This design was run with a modified .lib file in place of the original IHP SG13G2 PDK's. Gate delays, capacitances and power were changed (see the excerpt below), so these are not the results of the original IHP SG13G2. The PDK's .lef, .gds and wire RC files are unchanged.

<file path="src/rtl/ghost_move_scheduler.sv">
// Round-robin ghost stepper: commits in-bound ghost moves once per move tick, resolves
// Pac-Man collisions and runs the scatter/chase/frightened mode timer.
module ghost_move_scheduler #(
  parameter int unsigned GHOSTS        = 4,
  parameter int unsigned TICK_CYCLES   = 2500000,
  parameter int unsigned SCATTER_TICKS = 35,
  parameter int unsigned CHASE_TICKS   = 100,
  parameter int unsigned FRIGHT_TICKS  = 30,
  parameter int unsigned WIDTH         = 640,
  parameter int unsigned HEIGHT        = 480,
  parameter int unsigned XW            = $clog2(WIDTH),
  parameter int unsigned YW            = $clog2(HEIGHT),
  parameter logic [GHOSTS*XW-1:0] SPAWN_X = {10'd340, 10'd320, 10'd300, 10'd20},
  parameter logic [GHOSTS*YW-1:0] SPAWN_Y = {9'd220, 9'd220, 9'd220, 9'd320},
  parameter int unsigned BOUND_X1      = 620,
  parameter int unsigned BOUND_Y1      = 460
) (
  input  logic                 clk,
  input  logic                 reset,
  input  logic                 run,
  input  logic                 power_pellet,
  input  logic [XW-1:0]        pac_x,
  input  logic [YW-1:0]        pac_y,
  input  logic [GHOSTS*XW-1:0] ghost_next_x,
  input  logic [GHOSTS*YW-1:0] ghost_next_y,
  output logic [GHOSTS-1:0]    ghost_step,
  output logic [GHOSTS*XW-1:0] ghost_x,
  output logic [GHOSTS*YW-1:0] ghost_y,
  output logic [1:0]           mode,
  output logic [GHOSTS-1:0]    ghost_eaten,
  output logic                 game_over,
  output logic                 overrun,
  output logic                 busy
);

  localparam int unsigned TCW = $clog2(TICK_CYCLES);
  localparam int unsigned CW  = $clog2((SCATTER_TICKS > CHASE_TICKS ?
                                        SCATTER_TICKS : CHASE_TICKS) + 1);
  localparam int unsigned FW  = $clog2(FRIGHT_TICKS + 1);

  typedef enum logic [2:0] {StIdle, StStep, StWait, StCommit, StCheck} state_e;

  state_e                 state_q, state_d;
  logic [1:0]             idx_q, idx_d;
  logic [TCW-1:0]         tick_cnt_q;
  logic                   tick;
  logic                   pending_q, pending_d;
  logic                   overrun_q, overrun_d;
  logic                   game_over_q, game_over_d;
  logic [GHOSTS*XW-1:0]   gx_q, gx_d;
  logic [GHOSTS*YW-1:0]   gy_q, gy_d;
  logic [1:0]             mode_q, mode_d, saved_q, saved_d;
  logic [CW-1:0]          cnt_q, cnt_d;
  logic [FW-1:0]          fcnt_q, fcnt_d;
  logic [GHOSTS-1:0]      eaten_q, eaten_d;
  logic [XW-1:0]          sel_x;
  logic [YW-1:0]          sel_y;
  logic                   fright_now;

  assign tick = run && !game_over_q && (tick_cnt_q == TCW'(TICK_CYCLES - 1));

  always_ff @(posedge clk or negedge reset) begin
    if (!reset) begin
      tick_cnt_q <= '0;
    end else if (run && !game_over_q) begin
      tick_cnt_q <= tick ? '0 : tick_cnt_q + 1'b1;
    end
  end

  assign sel_x      = ghost_next_x[idx_q*XW +: XW];
  assign sel_y      = ghost_next_y[idx_q*YW +: YW];
  // A pellet landing in the check cycle already counts for the collision.
  assign fright_now = (mode_q == 2'd2) || power_pellet;

  always_comb begin
    state_d     = state_q;
    idx_d       = idx_q;
    pending_d   = pending_q;
    overrun_d   = overrun_q;
    game_over_d = game_over_q;
    gx_d        = gx_q;
    gy_d        = gy_q;
    mode_d      = mode_q;
    saved_d     = saved_q;
    cnt_d       = cnt_q;
    fcnt_d      = fcnt_q;
    eaten_d     = '0;
    ghost_step  = '0;

    if (tick && (state_q != StIdle)) begin
      if (pending_q) overrun_d = 1'b1;
      else           pending_d = 1'b1;
    end

    unique case (state_q)
      StIdle: begin
        if (run && !game_over_q && (tick || pending_q)) begin
          state_d   = StStep;
          idx_d     = '0;
          pending_d = tick && pending_q;
        end
      end
      StStep: begin
        ghost_step[idx_q] = 1'b1;
        state_d           = StWait;
      end
      StWait: state_d = StCommit;
      StCommit: begin
        if ((sel_x <= XW'(BOUND_X1)) && (sel_y <= YW'(BOUND_Y1))) begin
          gx_d[idx_q*XW +: XW] = sel_x;
          gy_d[idx_q*YW +: YW] = sel_y;
        end
        if (idx_q == 2'(GHOSTS - 1)) begin
          state_d = StCheck;
        end else begin
          idx_d   = idx_q + 1'b1;
          state_d = StStep;
        end
      end
      StCheck: begin
        for (int i = 0; i < GHOSTS; i++) begin
          if ((gx_q[i*XW +: XW] == pac_x) && (gy_q[i*YW +: YW] == pac_y)) begin
            if (fright_now) begin
              eaten_d[i]       = 1'b1;
              gx_d[i*XW +: XW] = SPAWN_X[i*XW +: XW];
              gy_d[i*YW +: YW] = SPAWN_Y[i*YW +: YW];
            end else begin
              game_over_d = 1'b1;
            end
          end
        end
        case (mode_q)
          2'd0: begin
            if (cnt_q == CW'(SCATTER_TICKS - 1)) begin
              mode_d = 2'd1;
              cnt_d  = '0;
            end else begin
              cnt_d = cnt_q + 1'b1;
            end
          end
          2'd1: begin
            if (cnt_q == CW'(CHASE_TICKS - 1)) begin
              mode_d = 2'd0;
              cnt_d  = '0;
            end else begin
              cnt_d = cnt_q + 1'b1;
            end
          end
          2'd2: begin
            if (fcnt_q <= FW'(1)) begin
              fcnt_d = '0;
              mode_d = saved_q;
            end else begin
              fcnt_d = fcnt_q - 1'b1;
            end
          end
          default: mode_d = 2'd0;
        endcase
        state_d = StIdle;
      end
      default: state_d = StIdle;
    endcase

    // A pellet overrides any timer advance made in the same cycle.
    if (power_pellet) begin
      if (mode_q != 2'd2) saved_d = mode_q;
      mode_d = 2'd2;
      cnt_d  = cnt_q;
      fcnt_d = FW'(FRIGHT_TICKS);
    end
  end

  always_ff @(posedge clk or negedge reset) begin
    if (!reset) begin
      state_q     <= StIdle;
      idx_q       <= '0;
      pending_q   <= 1'b0;
      overrun_q   <= 1'b0;
      game_over_q <= 1'b0;
      gx_q        <= SPAWN_X;
      gy_q        <= SPAWN_Y;
      mode_q      <= 2'd0;
      saved_q     <= 2'd0;
      cnt_q       <= '0;
      fcnt_q      <= '0;
      eaten_q     <= '0;
    end else begin
      state_q     <= state_d;
      idx_q       <= idx_d;
      pending_q   <= pending_d;
      overrun_q   <= overrun_d;
      game_over_q <= game_over_d;
      gx_q        <= gx_d;
      gy_q        <= gy_d;
      mode_q      <= mode_d;
      saved_q     <= saved_d;
      cnt_q       <= cnt_d;
      fcnt_q      <= fcnt_d;
      eaten_q     <= eaten_d;
    end
  end

  assign ghost_x     = gx_q;
  assign ghost_y     = gy_q;
  assign mode        = mode_q;
  assign ghost_eaten = eaten_q;
  assign game_over   = game_over_q;
  assign overrun     = overrun_q;
  assign busy        = (state_q != StIdle);

endmodule

</file>
<file path="config.mk">
export PLATFORM = ihp-sg13g2
export DESIGN_NAME = ghost_move_scheduler
export DESIGN_NICKNAME = d
export VERILOG_FILES = /design/src/rtl/ghost_move_scheduler.sv
export SDC_FILE = /design/constraint.sdc
export NUM_CORES = 1
export LEC_CHECK = 0
export BUFFER_PORTS_ARGS = -buffer_cell sg13g2_buf_1
export CORE_MARGIN = 25
export CORE_UTILIZATION = 45
export DETAILED_ROUTE_END_ITERATION = 10
export LIB_FILES = /design/modified/sg13g2_stdcell_typ_1p20V_25C.lib
export PLACE_DENSITY = 0.82
export SETUP_SLACK_MARGIN = 0.15
export SLEW_MARGIN = 20
export SYNTH_ARGS = -nofsm -noshare
export SYNTH_HDL_FRONTEND = slang
export SYNTH_SLANG_ARGS = --single-unit
</file>
<file path="constraint.sdc">
create_clock -name clk -period 2.56 [get_ports clk]
set_input_delay 0 -clock clk [delete_from_list [all_inputs] [get_ports clk]]
set_output_delay 0 -clock clk [all_outputs]
set_load 0.02 [all_outputs]
</file>
<file path="ihp-sg13g2_excerpts/config.mk">
# From ihp-sg13g2/config.mk (excerpt)
# A value set with ?= is a default, which the design's own settings replace.
export DONT_USE_CELLS += \
sg13g2_lgcp_1 \
sg13g2_sighold \
sg13g2_slgcp_1 \
sg13g2_dfrbp_2
export IO_PLACER_V ?= Metal2
export IO_PLACER_H ?= Metal3
export CORE_MARGIN ?= 17.5
export PLACE_DENSITY ?= 0.65
export MIN_ROUTING_LAYER    ?= Metal2
export MAX_ROUTING_LAYER    ?= Metal5
</file>
<file path="ihp-sg13g2_excerpts/tech.lef">
# From ihp-sg13g2/lef/sg13g2_tech.lef (excerpt)
LAYER Metal2
  TYPE ROUTING ;
  DIRECTION VERTICAL ;
  PITCH 0.48 ;
  WIDTH 0.20 ;
END Metal2
LAYER Metal3
  TYPE ROUTING ;
  DIRECTION HORIZONTAL ;
  PITCH 0.42 ;
  WIDTH 0.20 ;
END Metal3
LAYER Metal4
  TYPE ROUTING ;
  DIRECTION VERTICAL ;
  PITCH 0.48 ;
  WIDTH 0.20 ;
END Metal4
LAYER Metal5
  TYPE ROUTING ;
  DIRECTION HORIZONTAL ;
  PITCH 0.42 ;
  WIDTH 0.20 ;
END Metal5
# From ihp-sg13g2/lef/sg13g2_stdcell.lef (excerpt)
SITE CoreSite
  CLASS CORE ;
  SIZE 0.48 BY 3.78 ;
END CoreSite
</file>
<file path="ihp-sg13g2_excerpts/setRC.tcl">
# From ihp-sg13g2/setRC.tcl (excerpt)
# kohm/um and pF/um, for estimates until the routed wires are extracted.
set_layer_rc -layer Metal2 -resistance 2.53519E-03 -capacitance 1.69121E-04
set_layer_rc -layer Metal3 -resistance 1.54329E-03 -capacitance 1.82832E-04
set_layer_rc -layer Metal4 -resistance 6.31424E-04 -capacitance 1.66454E-04
set_layer_rc -layer Metal5 -resistance 6.84051E-04 -capacitance 8.57431E-05
set_wire_rc -signal -resistance 2.07259E-03 -capacitance 1.73072E-04
set_wire_rc -clock -resistance 2.48603E-03 -capacitance 1.44812E-04
</file>
<file path="ihp-sg13g2_excerpts/modified/cells.lib">
/* modified .lib: these are not the original PDK's values */
/* An excerpt, not the whole library; the values are the modified ones that the flow read. It holds,
   for a selection of cell families, the type with the most total area after synthesis of run 1. It
   also covers part of the worst setup path after layout of run 1. Some of that path's arcs have
   their delay table, with only the index points near the path's slews and loads. Of an arc's
   conditions, only those that set its delay on the path are kept. The other tables are samples, cut
   to their first index points. Everything else is left out. */
/* /design/modified/sg13g2_stdcell_typ_1p20V_25C.lib (modified) */
library (sg13g2_stdcell_typ_1p20V_25C) {
  delay_model : table_lookup;
  capacitive_load_unit (1,pf);
  leakage_power_unit : "1pW";
  time_unit : "1ns";
  voltage_unit : "1V";
  nom_voltage : 1.2;
  power_lut_template (POWER_7x7ds1) {
    variable_1 : input_transition_time;
    variable_2 : total_output_net_capacitance;
  }
  lu_table_template (TIMING_DELAY_7x7ds1) {
    variable_1 : input_net_transition;
    variable_2 : total_output_net_capacitance;
  }
  power_lut_template (passive_POWER_7x1ds1) {
    variable_1 : input_transition_time;
  }
  cell (sg13g2_a21o_1) {
    area : 12.7008;
    cell_leakage_power : 254.857;
    pin (X) {
      direction : "output";
      function : "((A1*A2)+B1)";
      max_capacitance : 0.3;
      timing () {
        related_pin : "B1";
        timing_sense : positive_unate;
        timing_type : combinational;
        when : "(A1 * !A2)";
        cell_rise (TIMING_DELAY_7x7ds1) {
          index_1 ("0.0186, 0.0966");
          index_2 ("0.001, 0.0234");
          values ( \
            "0.0587122, 0.132292", \
            "0.0965129, 0.171825" \
          );
        }
      }
      internal_power () {
        related_pin : "B1";
        rise_power (POWER_7x7ds1) {
          index_1 ("0.0186, 0.0966");
          index_2 ("0.001, 0.0234");
          values ( \
            "0.00436025, 0.00465057", \
            "0.00411187, 0.00435826" \
          );
        }
      }
    }
    pin (A1) {
      direction : "input";
      capacitance : 0.00271758;
      rise_capacitance : 0.00270998;
      fall_capacitance : 0.00272519;
    }
    pin (A2) {
      direction : "input";
      capacitance : 0.00280734;
      rise_capacitance : 0.00285139;
      fall_capacitance : 0.00276328;
    }
    pin (B1) {
      direction : "input";
      capacitance : 0.00263163;
      rise_capacitance : 0.00269596;
      fall_capacitance : 0.00256731;
    }
  }
  cell (sg13g2_and2_1) {
    area : 9.072;
    cell_leakage_power : 159.628;
    pin (X) {
      direction : "output";
      function : "(A*B)";
      max_capacitance : 0.3;
      timing () {
        related_pin : "B";
        timing_sense : positive_unate;
        timing_type : combinational;
        cell_rise (TIMING_DELAY_7x7ds1) {
          index_1 ("0.0186, 0.0966, 0.174");
          index_2 ("0.001, 0.0234");
          values ( \
            "0.0772422, 0.152281", \
            "0.110942, 0.186841", \
            "0.133917, 0.211122" \
          );
        }
      }
    }
    pin (A) {
      direction : "input";
      capacitance : 0.00259341;
      rise_capacitance : 0.00259526;
      fall_capacitance : 0.00259155;
    }
    pin (B) {
      direction : "input";
      capacitance : 0.00258684;
      rise_capacitance : 0.00264129;
      fall_capacitance : 0.00253239;
    }
  }
  cell (sg13g2_buf_1) {
    area : 7.2576;
    pin (X) {
      direction : "output";
      function : "A";
      max_capacitance : 0.3;
      timing () {
        related_pin : "A";
        timing_sense : positive_unate;
        timing_type : combinational;
        cell_fall (TIMING_DELAY_7x7ds1) {
          index_1 ("0.174, 0.3294");
          index_2 ("0.001, 0.0234, 0.039");
          values ( \
            "0.159186, 0.246831, 0.299768", \
            "0.200415, 0.293829, 0.346624" \
          );
        }
      }
    }
    pin (A) {
      direction : "input";
      capacitance : 0.0026708;
      rise_capacitance : 0.00270542;
      fall_capacitance : 0.00263618;
    }
  }
  cell (sg13g2_buf_16) {
    area : 45.36;
    cell_leakage_power : 3130.98;
    pin (X) {
      direction : "output";
      function : "A";
      max_capacitance : 4.8;
    }
    pin (A) {
      direction : "input";
      capacitance : 0.0201189;
      rise_capacitance : 0.0204562;
      fall_capacitance : 0.0197815;
    }
  }
  cell (sg13g2_dfrbpq_1) {
    area : 48.9888;
    cell_leakage_power : 658.566;
    pin (Q) {
      direction : "output";
      function : "IQ";
      max_capacitance : 0.3;
    }
    pin (CLK) {
      direction : "input";
      capacitance : 0.0034898;
      rise_capacitance : 0.00374138;
      fall_capacitance : 0.00319628;
      internal_power () {
        rise_power (passive_POWER_7x1ds1) {
          index_1 ("0.0186, 0.0966, 0.174");
          values ( \
            "0.0134771, 0.0130058, 0.013038" \
          );
        }
      }
    }
    pin (D) {
      direction : "input";
      capacitance : 0.00178872;
      rise_capacitance : 0.00177601;
      fall_capacitance : 0.00180145;
    }
    pin (RESET_B) {
      direction : "input";
      capacitance : 0.00640919;
      rise_capacitance : 0.0064217;
      fall_capacitance : 0.00639876;
    }
    ff (IQ,IQN) {
      clear : "RESET_B'";
      clocked_on : "CLK";
      next_state : "D";
    }
  }
  cell (sg13g2_dfrbpq_2) {
    area : 50.8032;
    pin (Q) {
      direction : "output";
      function : "IQ";
      max_capacitance : 0.6;
      timing () {
        related_pin : "CLK";
        timing_sense : non_unate;
        timing_type : rising_edge;
        cell_rise (TIMING_DELAY_7x7ds1) {
          index_1 ("0.0186, 0.0966");
          index_2 ("0.078, 0.1296");
          values ( \
            "0.367645, 0.460736", \
            "0.416404, 0.509617" \
          );
        }
      }
    }
    pin (CLK) {
      direction : "input";
      capacitance : 0.00350162;
      rise_capacitance : 0.00375363;
      fall_capacitance : 0.00320759;
    }
    pin (D) {
      direction : "input";
      capacitance : 0.00179333;
      rise_capacitance : 0.0017808;
      fall_capacitance : 0.00180588;
    }
    pin (RESET_B) {
      direction : "input";
      capacitance : 0.00646471;
      rise_capacitance : 0.00647776;
      fall_capacitance : 0.00645383;
    }
    ff (IQ,IQN) {
      clear : "RESET_B'";
      clocked_on : "CLK";
      next_state : "D";
    }
  }
  cell (sg13g2_inv_1) {
    area : 5.4432;
    cell_leakage_power : 85.6844;
    pin (Y) {
      direction : "output";
      function : "!(A)";
      max_capacitance : 0.3;
      timing () {
        related_pin : "A";
        timing_sense : negative_unate;
        timing_type : combinational;
        cell_rise (TIMING_DELAY_7x7ds1) {
          index_1 ("0.0186, 0.0966, 0.174");
          index_2 ("0.001, 0.0234, 0.039");
          values ( \
            "0.0347543, 0.143476, 0.216552", \
            "0.0673184, 0.215271, 0.291258", \
            "0.0835862, 0.272141, 0.356991" \
          );
        }
      }
    }
    pin (A) {
      direction : "input";
      capacitance : 0.00266673;
      rise_capacitance : 0.00271486;
      fall_capacitance : 0.00261861;
    }
  }
  cell (sg13g2_mux4_1) {
    area : 38.1024;
    cell_leakage_power : 739.31;
    pin (X) {
      direction : "output";
      function : "(A0*(!S0*!S1))+(A1*(S0*!S1))+(A2*(!S0*S1))+(A3*(S0*S1))";
      max_capacitance : 0.3;
      timing () {
        related_pin : "S0";
        timing_sense : negative_unate;
        timing_type : combinational;
        when : "(A2 * !A3 * S1)";
        cell_fall (TIMING_DELAY_7x7ds1) {
          index_1 ("0.0186, 0.0966");
          index_2 ("0.001, 0.0234");
          values ( \
            "0.403308, 0.570863", \
            "0.485266, 0.652528" \
          );
        }
      }
    }
    pin (A0) {
      direction : "input";
      capacitance : 0.00258763;
      rise_capacitance : 0.00262807;
      fall_capacitance : 0.0025472;
    }
    pin (A1) {
      direction : "input";
      capacitance : 0.00256656;
      rise_capacitance : 0.00260451;
      fall_capacitance : 0.00252861;
    }
    pin (A2) {
      direction : "input";
      capacitance : 0.00258638;
      rise_capacitance : 0.0026252;
      fall_capacitance : 0.00254755;
    }
    pin (A3) {
      direction : "input";
      capacitance : 0.00264381;
      rise_capacitance : 0.00268155;
      fall_capacitance : 0.00260606;
    }
    pin (S0) {
      direction : "input";
      capacitance : 0.00767137;
      rise_capacitance : 0.00914251;
      fall_capacitance : 0.00620022;
    }
    pin (S1) {
      direction : "input";
      capacitance : 0.00466679;
      rise_capacitance : 0.00471817;
      fall_capacitance : 0.0046154;
    }
  }
  cell (sg13g2_nand4_1) {
    area : 10.8864;
    cell_leakage_power : 160.251;
    pin (Y) {
      direction : "output";
      function : "!(A*B*C*D)";
      max_capacitance : 0.3;
      timing () {
        related_pin : "A";
        timing_sense : negative_unate;
        timing_type : combinational;
        cell_rise (TIMING_DELAY_7x7ds1) {
          index_1 ("0.0186, 0.0966");
          index_2 ("0.001, 0.0234, 0.039");
          values ( \
            "0.0553264, 0.184227, 0.271998", \
            "0.106626, 0.272016, 0.362436" \
          );
        }
      }
    }
    pin (A) {
      direction : "input";
      capacitance : 0.00321555;
      rise_capacitance : 0.00325077;
      fall_capacitance : 0.00318033;
    }
    pin (B) {
      direction : "input";
      capacitance : 0.00337158;
      rise_capacitance : 0.00347982;
      fall_capacitance : 0.00326333;
    }
    pin (C) {
      direction : "input";
      capacitance : 0.00339256;
      rise_capacitance : 0.00351503;
      fall_capacitance : 0.00327009;
    }
    pin (D) {
      direction : "input";
      capacitance : 0.00335926;
      rise_capacitance : 0.00349582;
      fall_capacitance : 0.00322271;
    }
  }
  cell (sg13g2_nor2_1) {
    area : 7.2576;
    cell_leakage_power : 134.336;
    pin (Y) {
      direction : "output";
      function : "!(A+B)";
      max_capacitance : 0.3;
      timing () {
        related_pin : "B";
        timing_sense : negative_unate;
        timing_type : combinational;
        cell_rise (TIMING_DELAY_7x7ds1) {
          index_1 ("0.0966, 0.174");
          index_2 ("0.001, 0.0234");
          values ( \
            "0.067066, 0.233666", \
            "0.0812753, 0.271916" \
          );
        }
      }
    }
    pin (A) {
      direction : "input";
      capacitance : 0.00343597;
      rise_capacitance : 0.00340376;
      fall_capacitance : 0.00346817;
    }
    pin (B) {
      direction : "input";
      capacitance : 0.00329854;
      rise_capacitance : 0.00338183;
      fall_capacitance : 0.00321523;
    }
  }
  cell (sg13g2_o21ai_1) {
    area : 9.072;
    cell_leakage_power : 198.825;
    pin (Y) {
      direction : "output";
      function : "!((A1+A2)*B1)";
      max_capacitance : 0.3;
      timing () {
        related_pin : "A2";
        timing_sense : negative_unate;
        timing_type : combinational;
        cell_fall (TIMING_DELAY_7x7ds1) {
          index_1 ("0.0966, 0.174, 0.3294");
          index_2 ("0.001, 0.0234, 0.039");
          values ( \
            "0.0913458, 0.246362, 0.341285", \
            "0.109896, 0.288572, 0.387995", \
            "0.131841, 0.356545, 0.467939" \
          );
        }
      }
    }
    pin (A1) {
      direction : "input";
      capacitance : 0.00394471;
      rise_capacitance : 0.00405309;
      fall_capacitance : 0.00383634;
    }
    pin (A2) {
      direction : "input";
      capacitance : 0.0039085;
      rise_capacitance : 0.00412722;
      fall_capacitance : 0.00368978;
    }
    pin (B1) {
      direction : "input";
      capacitance : 0.00375527;
      rise_capacitance : 0.00386056;
      fall_capacitance : 0.00364998;
    }
  }
  cell (sg13g2_or2_1) {
    area : 9.072;
    cell_leakage_power : 258.514;
    pin (X) {
      direction : "output";
      function : "(A+B)";
      max_capacitance : 0.3;
      timing () {
        related_pin : "A";
        timing_sense : positive_unate;
        timing_type : combinational;
        cell_rise (TIMING_DELAY_7x7ds1) {
          index_1 ("0.0186, 0.0966, 0.174");
          index_2 ("0.001, 0.0234, 0.039");
          values ( \
            "0.0980781, 0.212873, 0.288447", \
            "0.162743, 0.278449, 0.354114", \
            "0.204445, 0.321663, 0.397258" \
          );
        }
      }
    }
    pin (A) {
      direction : "input";
      capacitance : 0.0033575;
      rise_capacitance : 0.00334465;
      fall_capacitance : 0.00337034;
    }
    pin (B) {
      direction : "input";
      capacitance : 0.00312408;
      rise_capacitance : 0.00319459;
      fall_capacitance : 0.00305357;
    }
  }
  cell (sg13g2_xnor2_1) {
    area : 14.5152;
    cell_leakage_power : 227.877;
    pin (Y) {
      direction : "output";
      function : "!(A^B)";
      max_capacitance : 0.3;
      timing () {
        related_pin : "A";
        timing_sense : non_unate;
        timing_type : combinational;
        cell_rise (TIMING_DELAY_7x7ds1) {
          index_1 ("0.0186, 0.0966");
          index_2 ("0.001, 0.0234");
          values ( \
            "0.0826821, 0.283351", \
            "0.124545, 0.332246" \
          );
        }
      }
      internal_power () {
        related_pin : "B";
        rise_power (POWER_7x7ds1) {
          index_1 ("0.0186, 0.0966, 0.174");
          index_2 ("0.001, 0.0234, 0.039");
          values ( \
            "0.00731829, 0.00728787, 0.00712184", \
            "0.00700807, 0.00715311, 0.00711787", \
            "0.00701321, 0.00716594, 0.00711534" \
          );
        }
      }
    }
    pin (A) {
      direction : "input";
      capacitance : 0.00607153;
      rise_capacitance : 0.00610738;
      fall_capacitance : 0.00603569;
    }
    pin (B) {
      direction : "input";
      capacitance : 0.00549537;
      rise_capacitance : 0.00551838;
      fall_capacitance : 0.00547237;
    }
  }
}
</file>
The following results are with the modified .lib, not the original.
==> Cells and area after synthesis of run 1, for the excerpt's cell types <==
{ "synth_cell_usage": {"columns": ["cell", "count", "total_area_um2"], "rows": [
  ["dfrbpq_1", 126, 6172.6],
  ["a21o_1", 81, 1028.8],
  ["xnor2_1", 62, 899.9],
  ["mux4_1", 19, 723.9],
  ["and2_1", 59, 535.2],
  ["buf_16", 7, 317.5],
  ["o21ai_1", 35, 317.5],
  ["nor2_1", 37, 268.5],
  ["nand4_1", 24, 261.3],
  ["inv_1", 46, 250.4],
  ["buf_1", 7, 50.8],
  ["or2_1", 5, 45.4],
  ["other types (26)", 213, 2307.8],
  ["total", 721, 13179.7]
]} }

==> Cell delays on the worst setup path of the routed design of run 1 <==
Loads are pin plus wire capacitance. Wire resistance can move a delay away from a plain table lookup.
{ "layout_path_start": {"path_kind": "register to register", "launch_clock_arrival_ns": 0.6526} }
{ "layout_path_arcs": {"columns": ["cell", "arc", "edges", "input_wire_delay_ns", "in_slew_ns", "fanout", "load_pF", "arc_delay_ns", "t_out_ns"], "rows": [
  ["dfrbpq_2", "CLK -> Q", "rise -> rise", 0.0000, 0.0439, 8, 0.0892, 0.4024, 1.0550],
  ["buf_8", "A -> X", "rise -> rise", 0.0032, 0.2425, 5, 0.0456, 0.2303, 1.2884],
  ["mux4_1", "S0 -> X", "rise -> fall", 0.0007, 0.0664, 2, 0.0114, 0.5312, 1.8203],
  ["nor2_1", "B -> Y", "fall -> rise", 0.0001, 0.1304, 1, 0.0062, 0.1146, 1.9351],
  ["o21ai_1", "A2 -> Y", "rise -> fall", 0.0001, 0.0977, 3, 0.0238, 0.2494, 2.1846],
  ["buf_1", "A -> X", "fall -> fall", 0.0005, 0.2261, 2, 0.0082, 0.2018, 2.3869],
  ["a221oi_1", "B2 -> Y", "fall -> rise", 0.0001, 0.0610, 3, 0.0208, 0.3333, 2.7202],
  ["buf_2", "A -> X", "rise -> rise", 0.0003, 0.3505, 6, 0.0291, 0.3072, 3.0277],
  ["buf_1", "A -> X", "rise -> rise", 0.0005, 0.1159, 1, 0.0067, 0.1588, 3.1871],
  ["and2_1", "B -> X", "rise -> rise", 0.0001, 0.0596, 1, 0.0042, 0.1058, 3.2930],
  ["a21o_1", "B1 -> X", "rise -> rise", 0.0000, 0.0346, 1, 0.0028, 0.0724, 3.3654]
]} }
{ "layout_capture": {"t_arrival_ns": 3.3654, "required_ns": 3.0561, "slack_ns": -0.3093} }

The following results are with the modified .lib, not the original.
==> reports/qor.txt, run 1 <==
Avg Cell Area, Syn -> 18.3 um2
Power Dens Cells -> 601 nW/um2
1st-iter DRT viols -> 659
max-fanout violation count -> 1
global-route wire length before repair -> 57200 um
htree depth -> 5
clk_skew -> 0.0102 ns
CP max-delay cell -> mux4_1
f_max -> 349 MHz
status -> finished, violations left
IR drop worst, VDD -> 12.4 mV
deepest clock path buffer count -> 3
largest net degree at the start of global routing -> 17
Port Buffers -> 187
Final min period -> 2.87 ns
synth warn -> 1
remaining antenna violation count after routing -> 0
violated checks -> fanout limit, setup timing
nets -> 1207
Startpoint Class -> register
DRC -> 0
DP HPWL -> 28800 um
Yosys reg bits -> 126
Post-Syn Nets -> 820
Core ar. -> 28300 um2
WL/cell -> 36.0 um
worst-path fanout max -> 8
setup ws final -> -0.309 ns
Root Driver -> buf_8
clock slew seen by the registers of the worst setup and hold paths -> 0.04 ns
sequential element share of the synthesized area -> 46.8%
Seq pwr share -> 45.6%
Starting Density -> 46.5%
vias in the first global route -> 7269
max cap viols -> 0
fraction of layout cells with a size suffix above 1 -> 11.2%
antenna violations before repair -> 0
Largest stage delay, worst path -> 0.53 ns
post-place instance area -> 14900 um2
Die Y -> 221 um
P_sw -> 0.00305 W
finished layout cell area -> 17600 um2
WP data arrival -> 3.37 ns
Min-Delay Path Class -> primary input to register
Final Hold Fails -> 0
CTS tree -> built
Placer Congestion -> 0.614
placed cell count -> 984
Crit. End Element -> register
n_diodes -> 0
Rel. slew slack -> 77.5%
Non-Filler Instances -> 1109
Comb pwr share -> 28.8%
RSZ-0062 raised after global routing -> true
Slew @ Worst Pin -> 0.564 ns
Top delay family on crit path -> buffers and inverters
Synth Cell Area -> 13200 um2
routed vias -> 7306
Top Ports -> 188
Rows -> 44
# fillers -> 1295
Final period util -> 112%
worst skew pair latency -> 0.65 ns
critical path's most frequent cell -> buf_1
ys flop type -> dfrbpq_1
crit path kind -> register to register
Tapcells -> 0
final setup violation count -> 76
Seq. cell area -> 6180 um2
Overall Power -> 0.0106 W
CP Buf/Inv Count -> 4
Required @ worst endpoint -> 3.06 ns
P_int -> 0.00753 W
Syn Inst Count -> 721
Clk pwr share -> 25.6%
max-slew violations -> 0
Vias/cell -> 6.59
Final TNS setup -> -18.03 ns
Sink Count -> 126
Die X -> 221 um
Total Routing Usage GR -> 10.7%
footprint of the multi-input gates -> 6160 um2
Yosys cell types -> 38
critical-path cell list -> buf_8 > mux4_1 > nor2_1 > o21ai_1 > buf_1 > a221oi_1 > buf_2 > buf_1 > and2_1 > a21o_1
TritonCTS buffer count -> 49
minimum hold slack -> 0.0957 ns
Area Growth Syn to Fin -> 33.5%
die area -> 48900 um2
GRT overflow -> 0
Switching Share -> 28.8%
Routed WL -> 39900 um
static leakage -> 1130 nW
Pre-Repair DR Iteration Count -> 4
==> flip-flops by register name, summed over array words and instances, names as in the netlist <==
register / cells
ghost_eaten: 4
state_q: 3
mode: 2
overrun: 1
fcnt_q: 5
game_over: 1
saved_q: 2
cnt_q: 7
idx_q: 2
ghost_x: 40
ghost_y: 36
pending_q: 1
tick_cnt_q: 22
==> layout by cell type (no fill, tap or decap), drive strengths merged, types with 10 or more instances in the layout <==
master | synthesis | routed
buf | 34 | 375
dfrbpq | 126 | 126
a21o | 81 | 81
xnor2 | 62 | 62
and2 | 62 | 62
dlygate4sd3 | 0 | 47
inv | 46 | 46
nor2 | 38 | 38
o21ai | 35 | 35
nand2 | 33 | 33
xor2 | 32 | 32
nand4 | 24 | 24
nand3 | 24 | 24
nor2b | 24 | 24
mux4 | 19 | 19
a21oi | 16 | 16
nor3 | 13 | 13
nand2b | 13 | 13
nor4 | 10 | 10
==> logic make-up after synthesis <==
| kind of cell | share of synthesized area [%] |
|---|---|
| buf+inv | 6.88 |
| simple gates | 18.1 |
| mux | 5.63 |
| xor+xnor | 10.4 |
| compound gates | 12.2 |
| flops | 46.8 |
==> final timing paths <==
kind                                        start  slack [ns]                    endpoint  depth (start not counted)
setup / recovery             idx_q[0]$_DFFE_PN0P_       -0.31     ghost_y[14]$_DFFE_PN0P_                         10
hold / removal                    ghost_next_x[1]         0.1      ghost_x[1]$_DFFE_PN0P_                          4
setup reg to reg             idx_q[0]$_DFFE_PN0P_       -0.31     ghost_y[14]$_DFFE_PN0P_                         10
hold reg to reg            saved_q[1]$_DFFE_PN0P_        0.38      saved_q[1]$_DFFE_PN0P_                          2
max in group asynchronous                   reset        1.58  tick_cnt_q[16]$_DFFE_PN0P_                          4
min in group asynchronous                   reset        0.22  tick_cnt_q[21]$_DFFE_PN0P_                          2
==> cells in the mapped netlist, types with 24 or more instances <==
library cell | number | area share (%)
nor2b_1 | 24 | 1.7
nand4_1 | 24 | 2.0
nand2_1 | 32 | 1.8
xnor2_1 | 62 | 6.8
xor2_1 | 32 | 3.5
a21o_1 | 81 | 7.8
nand3_1 | 24 | 1.7
and2_1 | 59 | 4.1
nor2_1 | 37 | 2.0
inv_1 | 46 | 1.9
dfrbpq_1 | 126 | 47
o21ai_1 | 35 | 2.4
==> layer usage <==
layer | wire length [um] | global-route usage [%]
Metal2 | 19300 | 26.5
Metal3 | 16800 | 16.2
Metal4 | 3720 | 1.46
Metal5 | 21 | 0
==> worst min-delay path: cells and delay by family <==
family                 cells  cell delay [ns]
buffers and inverters      1             0.08
and+or+nand+nor            1             0.13
AOI/OAI and AO/OA          1             0.07
muxes                      1             0.40
==> layout make-up <==
class / count / share of cell area [%]
clock buffers: 52 / 8.69
inverters: 46 / 1.42
multi-input cells: 515 / 35.0
flip-flops and latches: 126 / 35.1
repair buffers: 370 / 19.8
==> metrics by stage <==
| stage | util (%) | setup WS [ns] |
|---|---|---|
| after floorplan | - | 0.164 |
| after global placement | 52.4 | -0.301 |
| after detailed placement | 52.4 | -0.429 |
| after CTS | 61.6 | -0.226 |
| after global routing | 62.1 | -0.412 |
| final | 62.1 | -0.309 |
==> power by group through the flow <==
stage               clock, W  sequential (W)  combinational, W
finish               0.00271         0.00482           0.00305
detailed placement         0         0.00481           0.00272
floorplan                  0         0.00484           0.00168
CTS                  0.00270         0.00479           0.00291
global placement           0         0.00480           0.00267
global route         0.00281         0.00486           0.00324
==> what timing repair did <==
| item | in CTS | in global routing |
|---|---|---|
| setup endpoints to repair | 79 | 81 |
| hold buffers | 47 | 0 |
| hold endpoints to repair | 56 | 0 |
| gates resized for setup | 27 | 17 |
| pin swaps | 28 | 23 |
| setup buffers | 18 | 8 |
(Power assumes the default switching activity.)
==> inputs of run 2 (changes only) <==
--- a/config.mk
+++ b/config.mk
@@ -6,6 +6,7 @@
 export NUM_CORES = 1
 export LEC_CHECK = 0
 export BUFFER_PORTS_ARGS = -buffer_cell sg13g2_buf_1
+export CORE_ASPECT_RATIO = 1.2
 export CORE_MARGIN = 25
 export CORE_UTILIZATION = 45
 export DETAILED_ROUTE_END_ITERATION = 10
==> constraint.sdc (replaced) <==
create_clock -name clk -period 2.56 [get_ports clk]
set_input_delay 0 -clock clk [delete_from_list [all_inputs] [get_ports clk]]
set_output_delay 0 -clock clk [all_outputs]
set_load 0.01 [all_outputs]
The following results are with the modified .lib, not the original.
==> reports/qor.txt, run 2 (synthesis results as in run 1) <==
status -> finished, violations left
violated checks -> fanout limit, setup timing
WL/cell -> 34.0 um (-5.5%)
post-place instance area -> 14900 um2 (about the same)
htree depth -> 5 (unchanged)
Hold Startpoint -> ghost_next_y[7]
Routed WL -> 37400 um (-6.3%)
TritonCTS buffer count -> 49 (unchanged)
Power Dens Cells -> 581 nW/um2 (-3.3%)
die area -> 49000 um2 (+0.14%)
flip-flop count of the largest register after layout -> 40 (unchanged)
register-to-register setup slack -> -0.22 ns (+0.09 ns)
Required @ worst endpoint -> 3.06 ns (about the same)
# fillers -> 1361 (+5.1%)
n_diodes -> 0 (unchanged)
Startpoint Class -> register
Overall Power -> 0.0102 W (-3.9%)
most common cell after layout, fill and taps aside -> buf_1
Root Driver -> buf_8
WP data arrival -> 3.27 ns (-0.10 ns)
vias in the first global route -> 6934 (-4.6%)
Port Buffers -> 187 (unchanged)
Tapcells -> 0 (unchanged)
Top Ports -> 188 (unchanged)
worst skew pair latency -> 0.65 ns (about the same)
clk_skew -> 0.0152 ns (+0.00501 ns)
max-fanout violation count -> 1 (unchanged)
Min-Delay Path Class -> primary input to register
most frequent cells in the layout -> buf_1, dfrbpq_1, a21o_1
nets -> 1198 (-0.75%)
static leakage -> 1160 nW (+2.9%)
routed vias -> 6941 (-5.0%)
remaining antenna violation count after routing -> 0 (unchanged)
setup ws final -> -0.217 ns (+0.0921 ns)
clock slew seen by the registers of the worst setup and hold paths -> 0.04 ns (about the same)
Sink Count -> 126 (unchanged)
worst-path fanout max -> 8 (unchanged)
1st-iter DRT viols -> 693 (+5.2%)
worst setup path end -> ghost_y[12]$_DFFE_PN1P_
Vias/cell -> 6.31 (-4.2%)
fraction of layout cells with a size suffix above 1 -> 11.2% (about the same)
CP max-delay cell -> mux4_1
R2R Path Start -> idx_q[1]$_DFFE_PN0P_
Die Y -> 237 um (+7.4%)
largest net degree at the start of global routing -> 17 (unchanged)
critical path's most frequent cell -> buf_4
deepest clock path buffer count -> 3 (unchanged)
Total Routing Usage GR -> 10.2% (-0.50 points)
Core ar. -> 28800 um2 (+1.6%)
Final period util -> 108% (-3.6 points)
Pre-Repair DR Iteration Count -> 4 (unchanged)
RSZ-0062 raised after global routing -> true
Area Growth Syn to Fin -> 32.6%
finished layout cell area -> 17500 um2 (-0.65%)
global-route wire length before repair -> 53800 um (-6.0%)
Setup crit start -> idx_q[1]$_DFFE_PN0P_
Rel. slew slack -> 81.0% (+3.4 points)
Final Hold Fails -> 0 (unchanged)
Crit. End Element -> register
crit path kind -> register to register
Die X -> 206 um (-6.7%)
Largest stage delay, worst path -> 0.58 ns (+0.05 ns)
CTS tree -> built
final setup violation count -> 76 (unchanged)
DRC -> 0 (unchanged)
Worst R2R Path Depth -> 10 (unchanged)
critical-path cell list -> buf_8 > buf_2 > mux4_1 > nand2_2 > a21oi_1 > a221oi_1 > o21ai_1 > buf_4 > buf_4 > a21o_1
max cap viols -> 0 (unchanged)
Critical R2R Capture -> ghost_y[12]$_DFFE_PN1P_
Placer Congestion -> 0.589 (-4.1%)
Rows -> 49 (+11%)
f_max -> 360 MHz (+3.3%)
Final min period -> 2.78 ns (-0.0921 ns)
IR drop worst, VDD -> 13.4 mV (+8.6%)
Slew @ Worst Pin -> 0.478 ns (-0.0865 ns)
Starting Density -> 45.8% (-0.75 points)
DP HPWL -> 28600 um (-0.48%)
max-slew violations -> 0 (unchanged)
GRT overflow -> 0 (unchanged)
antenna violations before repair -> 0 (unchanged)
run 2: cell types whose count changed in the layout (fill, tap and decap cells not counted), sizes merged:
cell  previous run  this run
buf            375       366
run 2: power breakdown:
| group | internal (W) | total (W) | switching (W) |
|---|---|---|---|
| registers | 0.00434 | 0.00478 | 0.000444 |
| logic | 0.00129 | 0.00270 | 0.00141 |
| clock network | 0.00182 | 0.00268 | 0.000862 |
run 2: final cells by class:
class	instances	area [um2]	area share [%]
Clock buffer	52	1530	8.75
Inverter	46	250	1.43
Multi-Input combinational cell	515	6140	35.1
Sequential cell	126	6180	35.3
Timing Repair Buffer	361	3380	19.3
run 2: critical path, delay by kind of cell, from the launching register on:
| kind | cells | cell delay [ns] |
|---|---|---|
| flops | 1 | 0.28 |
| compound gates | 4 | 0.85 |
| mux | 1 | 0.58 |
| buf+inv | 4 | 0.74 |
| simple gates | 1 | 0.19 |
run 2: repair_timing:
action,in CTS,in global routing
hold endpoints to repair,53,1
setup buffers,14,6
resized for setup,24,15
pin swaps,35,15
endpoints found under the setup margin,77,79
hold buffers,46,1
run 2: metal layers:
layer   wire length [um]  GRT usage [%]  vias to the layer above
Metal3             15500           15.0                      361
Metal4              3120           1.24                        2
Metal1                 -              -                     3350
Metal2             18800           26.0                     3228
Metal5                32              0                        -
run 2: worst min-delay path by stage:
stage,to,slack (ns),cells after the start
floorplan,cnt_q[0]$_DFFE_PN0P_,0.13,0
global placement,ghost_y[15]$_DFFE_PN1P_,0.27,3
detailed placement,ghost_y[6]$_DFFE_PN1P_,0.27,3
CTS,ghost_y[25]$_DFFE_PN1P_,-0.36,3
global route,ghost_y[7]$_DFFE_PN0P_,0.09,4
finish,ghost_y[7]$_DFFE_PN0P_,0.12,4
run 2: stage by stage:
stage	hold slack, ns	setup TNS (ns)	worst slack (ns)	std cells	util, %
6_report	0.122	-12.54	-0.217	1100	60.7
5_1_grt	0.0889	-24.30	-0.376	1100	60.7
4_1_cts	-0.355	-5.27	-0.163	1093	60.2
3_5_place_dp	0.267	-10.78	-0.248	981	51.6
3_3_place_gp	0.273	-7.45	-0.208	981	51.6
2_1_floorplan	0.126	0	0.164	721	-
==> inputs of run 3 (changes only) <==
--- a/config.mk
+++ b/config.mk
@@ -5,13 +5,14 @@
 export SDC_FILE = /design/constraint.sdc
 export NUM_CORES = 1
 export LEC_CHECK = 0
+export ABC_AREA = 1
 export BUFFER_PORTS_ARGS = -buffer_cell sg13g2_buf_1
 export CORE_ASPECT_RATIO = 1.2
 export CORE_MARGIN = 25
 export CORE_UTILIZATION = 45
 export DETAILED_ROUTE_END_ITERATION = 10
 export LIB_FILES = /design/modified/sg13g2_stdcell_typ_1p20V_25C.lib
-export PLACE_DENSITY = 0.82
+export PLACE_DENSITY = 0.8
 export SETUP_SLACK_MARGIN = 0.15
 export SLEW_MARGIN = 20
 export SYNTH_ARGS = -nofsm -noshare
The following results are with the modified .lib, not the original.
==> reports/qor.txt, run 3 <==
Overall Power -> 0.0101 W (-0.75%)
nets -> 1819 (+52%)
IR drop worst, VDD -> 9.32 mV (-31%)
Top Ports -> 188 (unchanged)
minimum hold slack -> 0.0612 ns (-0.0605 ns)
n_diodes -> 0 (unchanged)
remaining antenna violation count after routing -> 0 (unchanged)
most common cell after layout, fill and taps aside -> buf_1
Final period util -> 118% (+9.4 points)
Sink Count -> 126 (unchanged)
status -> finished, violations left
max-slew violations -> 0 (unchanged)
Slew @ Worst Pin -> 0.471 ns (-0.00630 ns)
largest net degree at the start of global routing -> 17 (unchanged)
Clk pwr share -> 27.0% (+0.6 points)
max cap viols -> 0 (unchanged)
Port Buffers -> 187 (unchanged)
Routed WL -> 60800 um (+62%)
Comb pwr share -> 32.6% (+6.0 points)
Final TNS setup -> -25.14 ns (-12.60 ns)
P_int -> 0.00686 W (-7.8%)
CTS tree -> built
synth warn -> 1 (unchanged)
largest cells by area after synthesis -> dfrbpq_1, inv_1, nor2_1
ys flop type -> dfrbpq_1
deepest clock path buffer count -> 3 (unchanged)
Pre-Repair DR Iteration Count -> 5 (+1)
Rel. slew slack -> 81.2% (+0.25 points)
Die X -> 220 um (+6.5%)
DRC -> 0 (unchanged)
die area -> 55700 um2 (+14%)
cell accounting for the most synthesized area -> dfrbpq_1
# fillers -> 1432 (+5.2%)
Power Dens Cells -> 448 nW/um2 (-23%)
commonest cells in the synthesized netlist -> inv_1, nor2_1, a21oi_1
Die Y -> 254 um (+6.8%)
Metal3 Wirelength -> 21500 um (+39%)
pre-CTS setup slack -> -0.184 ns (+0.0637 ns)
routed vias -> 11900 (+72%)
crit path kind -> register to register
P_sw -> 0.00322 W (+19%)
antenna violations before repair -> 0 (unchanged)
Yosys reg bits -> 126 (unchanged)
sequential element share of the synthesized area -> 39.7% (-7.1 points)
Post-Syn Nets -> 1330 (+62%)
footprint of the multi-input gates -> 7780 um2 (+27%)
flip-flop count of the largest register after layout -> 40 (unchanged)
Tapcells -> 0 (unchanged)
Avg Cell Area, Syn -> 12.6 um2 (-31%)
global-route wire length before repair -> 79100 um (+47%)
most frequent cells in the layout -> buf_1, inv_1, nor2_1
vias in the first global route -> 10400 (+50%)
final setup violation count -> 77 (+1.3%)
clk_skew -> 0.0172 ns (+0.00205 ns)
fraction of layout cells with a size suffix above 1 -> 23.7% (+13 points)
Seq. cell area -> 6180 um2 (about the same)
f_max -> 331 MHz (-7.9%)
Switching Share -> 32.0% (+5.2 points)
Min-Delay Path Class -> primary input to register
Final Hold Fails -> 0 (unchanged)
WP data arrival -> 3.49 ns (+0.22 ns)
worst-path fanout max -> 8 (unchanged)
Starting Density -> 45.9% (+0.19 points)
Synth Cell Area -> 15600 um2 (+18%)
Placer Congestion -> 0.612 (+3.9%)
count leader, synth -> inv_1
violated checks -> fanout limit, setup timing
Root Driver -> buf_8
1st-iter DRT viols -> 1767 (+150%)
Syn Inst Count -> 1231 (+71%)
static leakage -> 1300 nW (+12%)
Yosys cell types -> 31 (-18%)
Core ar. -> 33800 um2 (+18%)
setup ws final -> -0.457 ns (-0.240 ns)
Area Growth Syn to Fin -> 44.9%
DP HPWL -> 40800 um (+43%)
Seq pwr share -> 40.4% (-6.6 points)
Required @ worst endpoint -> 3.03 ns (-0.03 ns)
Metal2 wire length -> 26200 um (+39%)
routed length on Metal4 -> 12600 um (+300%)
clock slew seen by the registers of the worst setup and hold paths -> 0.04 ns (about the same)
Crit. End Element -> register
register-to-register setup slack -> -0.46 ns (-0.24 ns)
TritonCTS buffer count -> 49 (unchanged)
Final min period -> 3.02 ns (+0.240 ns)
Total Routing Usage GR -> 12.8% (+2.6 points)
GRT overflow -> 0 (unchanged)
Startpoint Class -> register
WL/cell -> 35.3 um (+3.9%)
post-synth top area share -> 39.7% (-7.1 points)
Vias/cell -> 6.92 (+9.7%)
max-fanout violation count -> 1 (unchanged)
RSZ-0062 raised after global routing -> true
worst skew pair latency -> 0.66 ns (about the same)
htree depth -> 5 (unchanged)
Rows -> 53 (+8.2%)
## run 3: cell count changes in the layout (fill, tap and decap cells not counted), sizes merged, moves of 21 or more
cell,delta
nor4,+84
xnor2,-22
o21ai,-31
a21oi,+127
a21o,-78
buf,+149
nand3,-21
a22oi,+50
inv,+275
and2,-31
nor2,+181
## run 3: path summary, 6_finish.rpt
check / startpoint / end / depth (start not counted)
worst max-delay path: idx_q[0]$_DFFE_PN0P_ / ghost_x[20]$_DFFE_PN0P_ / 18
worst min-delay path: ghost_next_y[0] / ghost_y[9]$_DFFE_PN0P_ / 7
worst max register to register: idx_q[0]$_DFFE_PN0P_ / ghost_x[20]$_DFFE_PN0P_ / 18
worst min register to register: tick_cnt_q[3]$_DFFE_PN0P_ / tick_cnt_q[3]$_DFFE_PN0P_ / 2
max in group asynchronous: reset / ghost_x[25]$_DFFE_PN0P_ / 4
min in group asynchronous: reset / ghost_y[0]$_DFFE_PN0P_ / 2
## run 3: metrics by stage
step,area (um2),utilization [%],instances
2_1_floorplan,15600,-,1231
3_3_place_gp,18200,53.8,1579
3_5_place_dp,18200,53.8,1579
4_1_cts,21700,64.0,1696
5_1_grt,22500,66.6,1721
6_report,22500,66.6,1721
## run 3: power by group through the flow
stage / Clock [W] / Combinational, W / Sequential [W]
after global routing: 0.00282 / 0.00345 / 0.00410
after CTS: 0.00269 / 0.00273 / 0.00404
after detailed placement: 0 / 0.00224 / 0.00408
after floorplan: 0 / 0.00133 / 0.00405
after global placement: 0 / 0.00219 / 0.00406
final: 0.00272 / 0.00328 / 0.00408
## run 3: layout make-up
cell class	count	share of cell area, %
Clock buffer	52	6.79
Inverter	321	8.43
Multi-Input combinational cell	716	34.5
Sequential cell	126	27.4
Timing Repair Buffer	506	22.8
## run 3: repair_timing
item / in CTS / in global routing
setup buffers: 23 / 24
endpoints found under the hold margin: 46 / 1
endpoints found under the setup margin: 80 / 90
hold buffers: 42 / 1
pin swaps: 39 / 36
gates resized for setup: 162 / 159
## run 3: per-layer routing
metal / GRT usage (%) / part of all wire, %
Metal2: 32.6 / 43
Metal3: 16.5 / 35
Metal4: 4.07 / 21
Metal5: 0.125 / 0.86
## run 3: kinds of logic (layout without fill, tap and decap cells)
logic type / Yosys count / in the layout / synth area share (%)
compound gates: 206 / 206 / 12.8
flops: 126 / 126 / 39.7
buf+inv: 389 / 879 / 16.2
simple gates: 441 / 441 / 24.9
xor+xnor: 69 / 69 / 6.44
## run 3: critical path, cell delays in order (launching register included)
cell      delay [ns]
dfrbpq_2        0.30
inv_4           0.08
nor2_2          0.11
a22oi_1         0.17
inv_1           0.15
nor3_2          0.20
nand2_2         0.22
a21oi_2         0.15
nor3_2          0.08
inv_2           0.08
a21oi_2         0.11
nor2_2          0.09
nor2_2          0.09
buf_2           0.19
buf_8           0.16
buf_2           0.16
nor4_1          0.26
nor2_1          0.10
inv_1           0.13
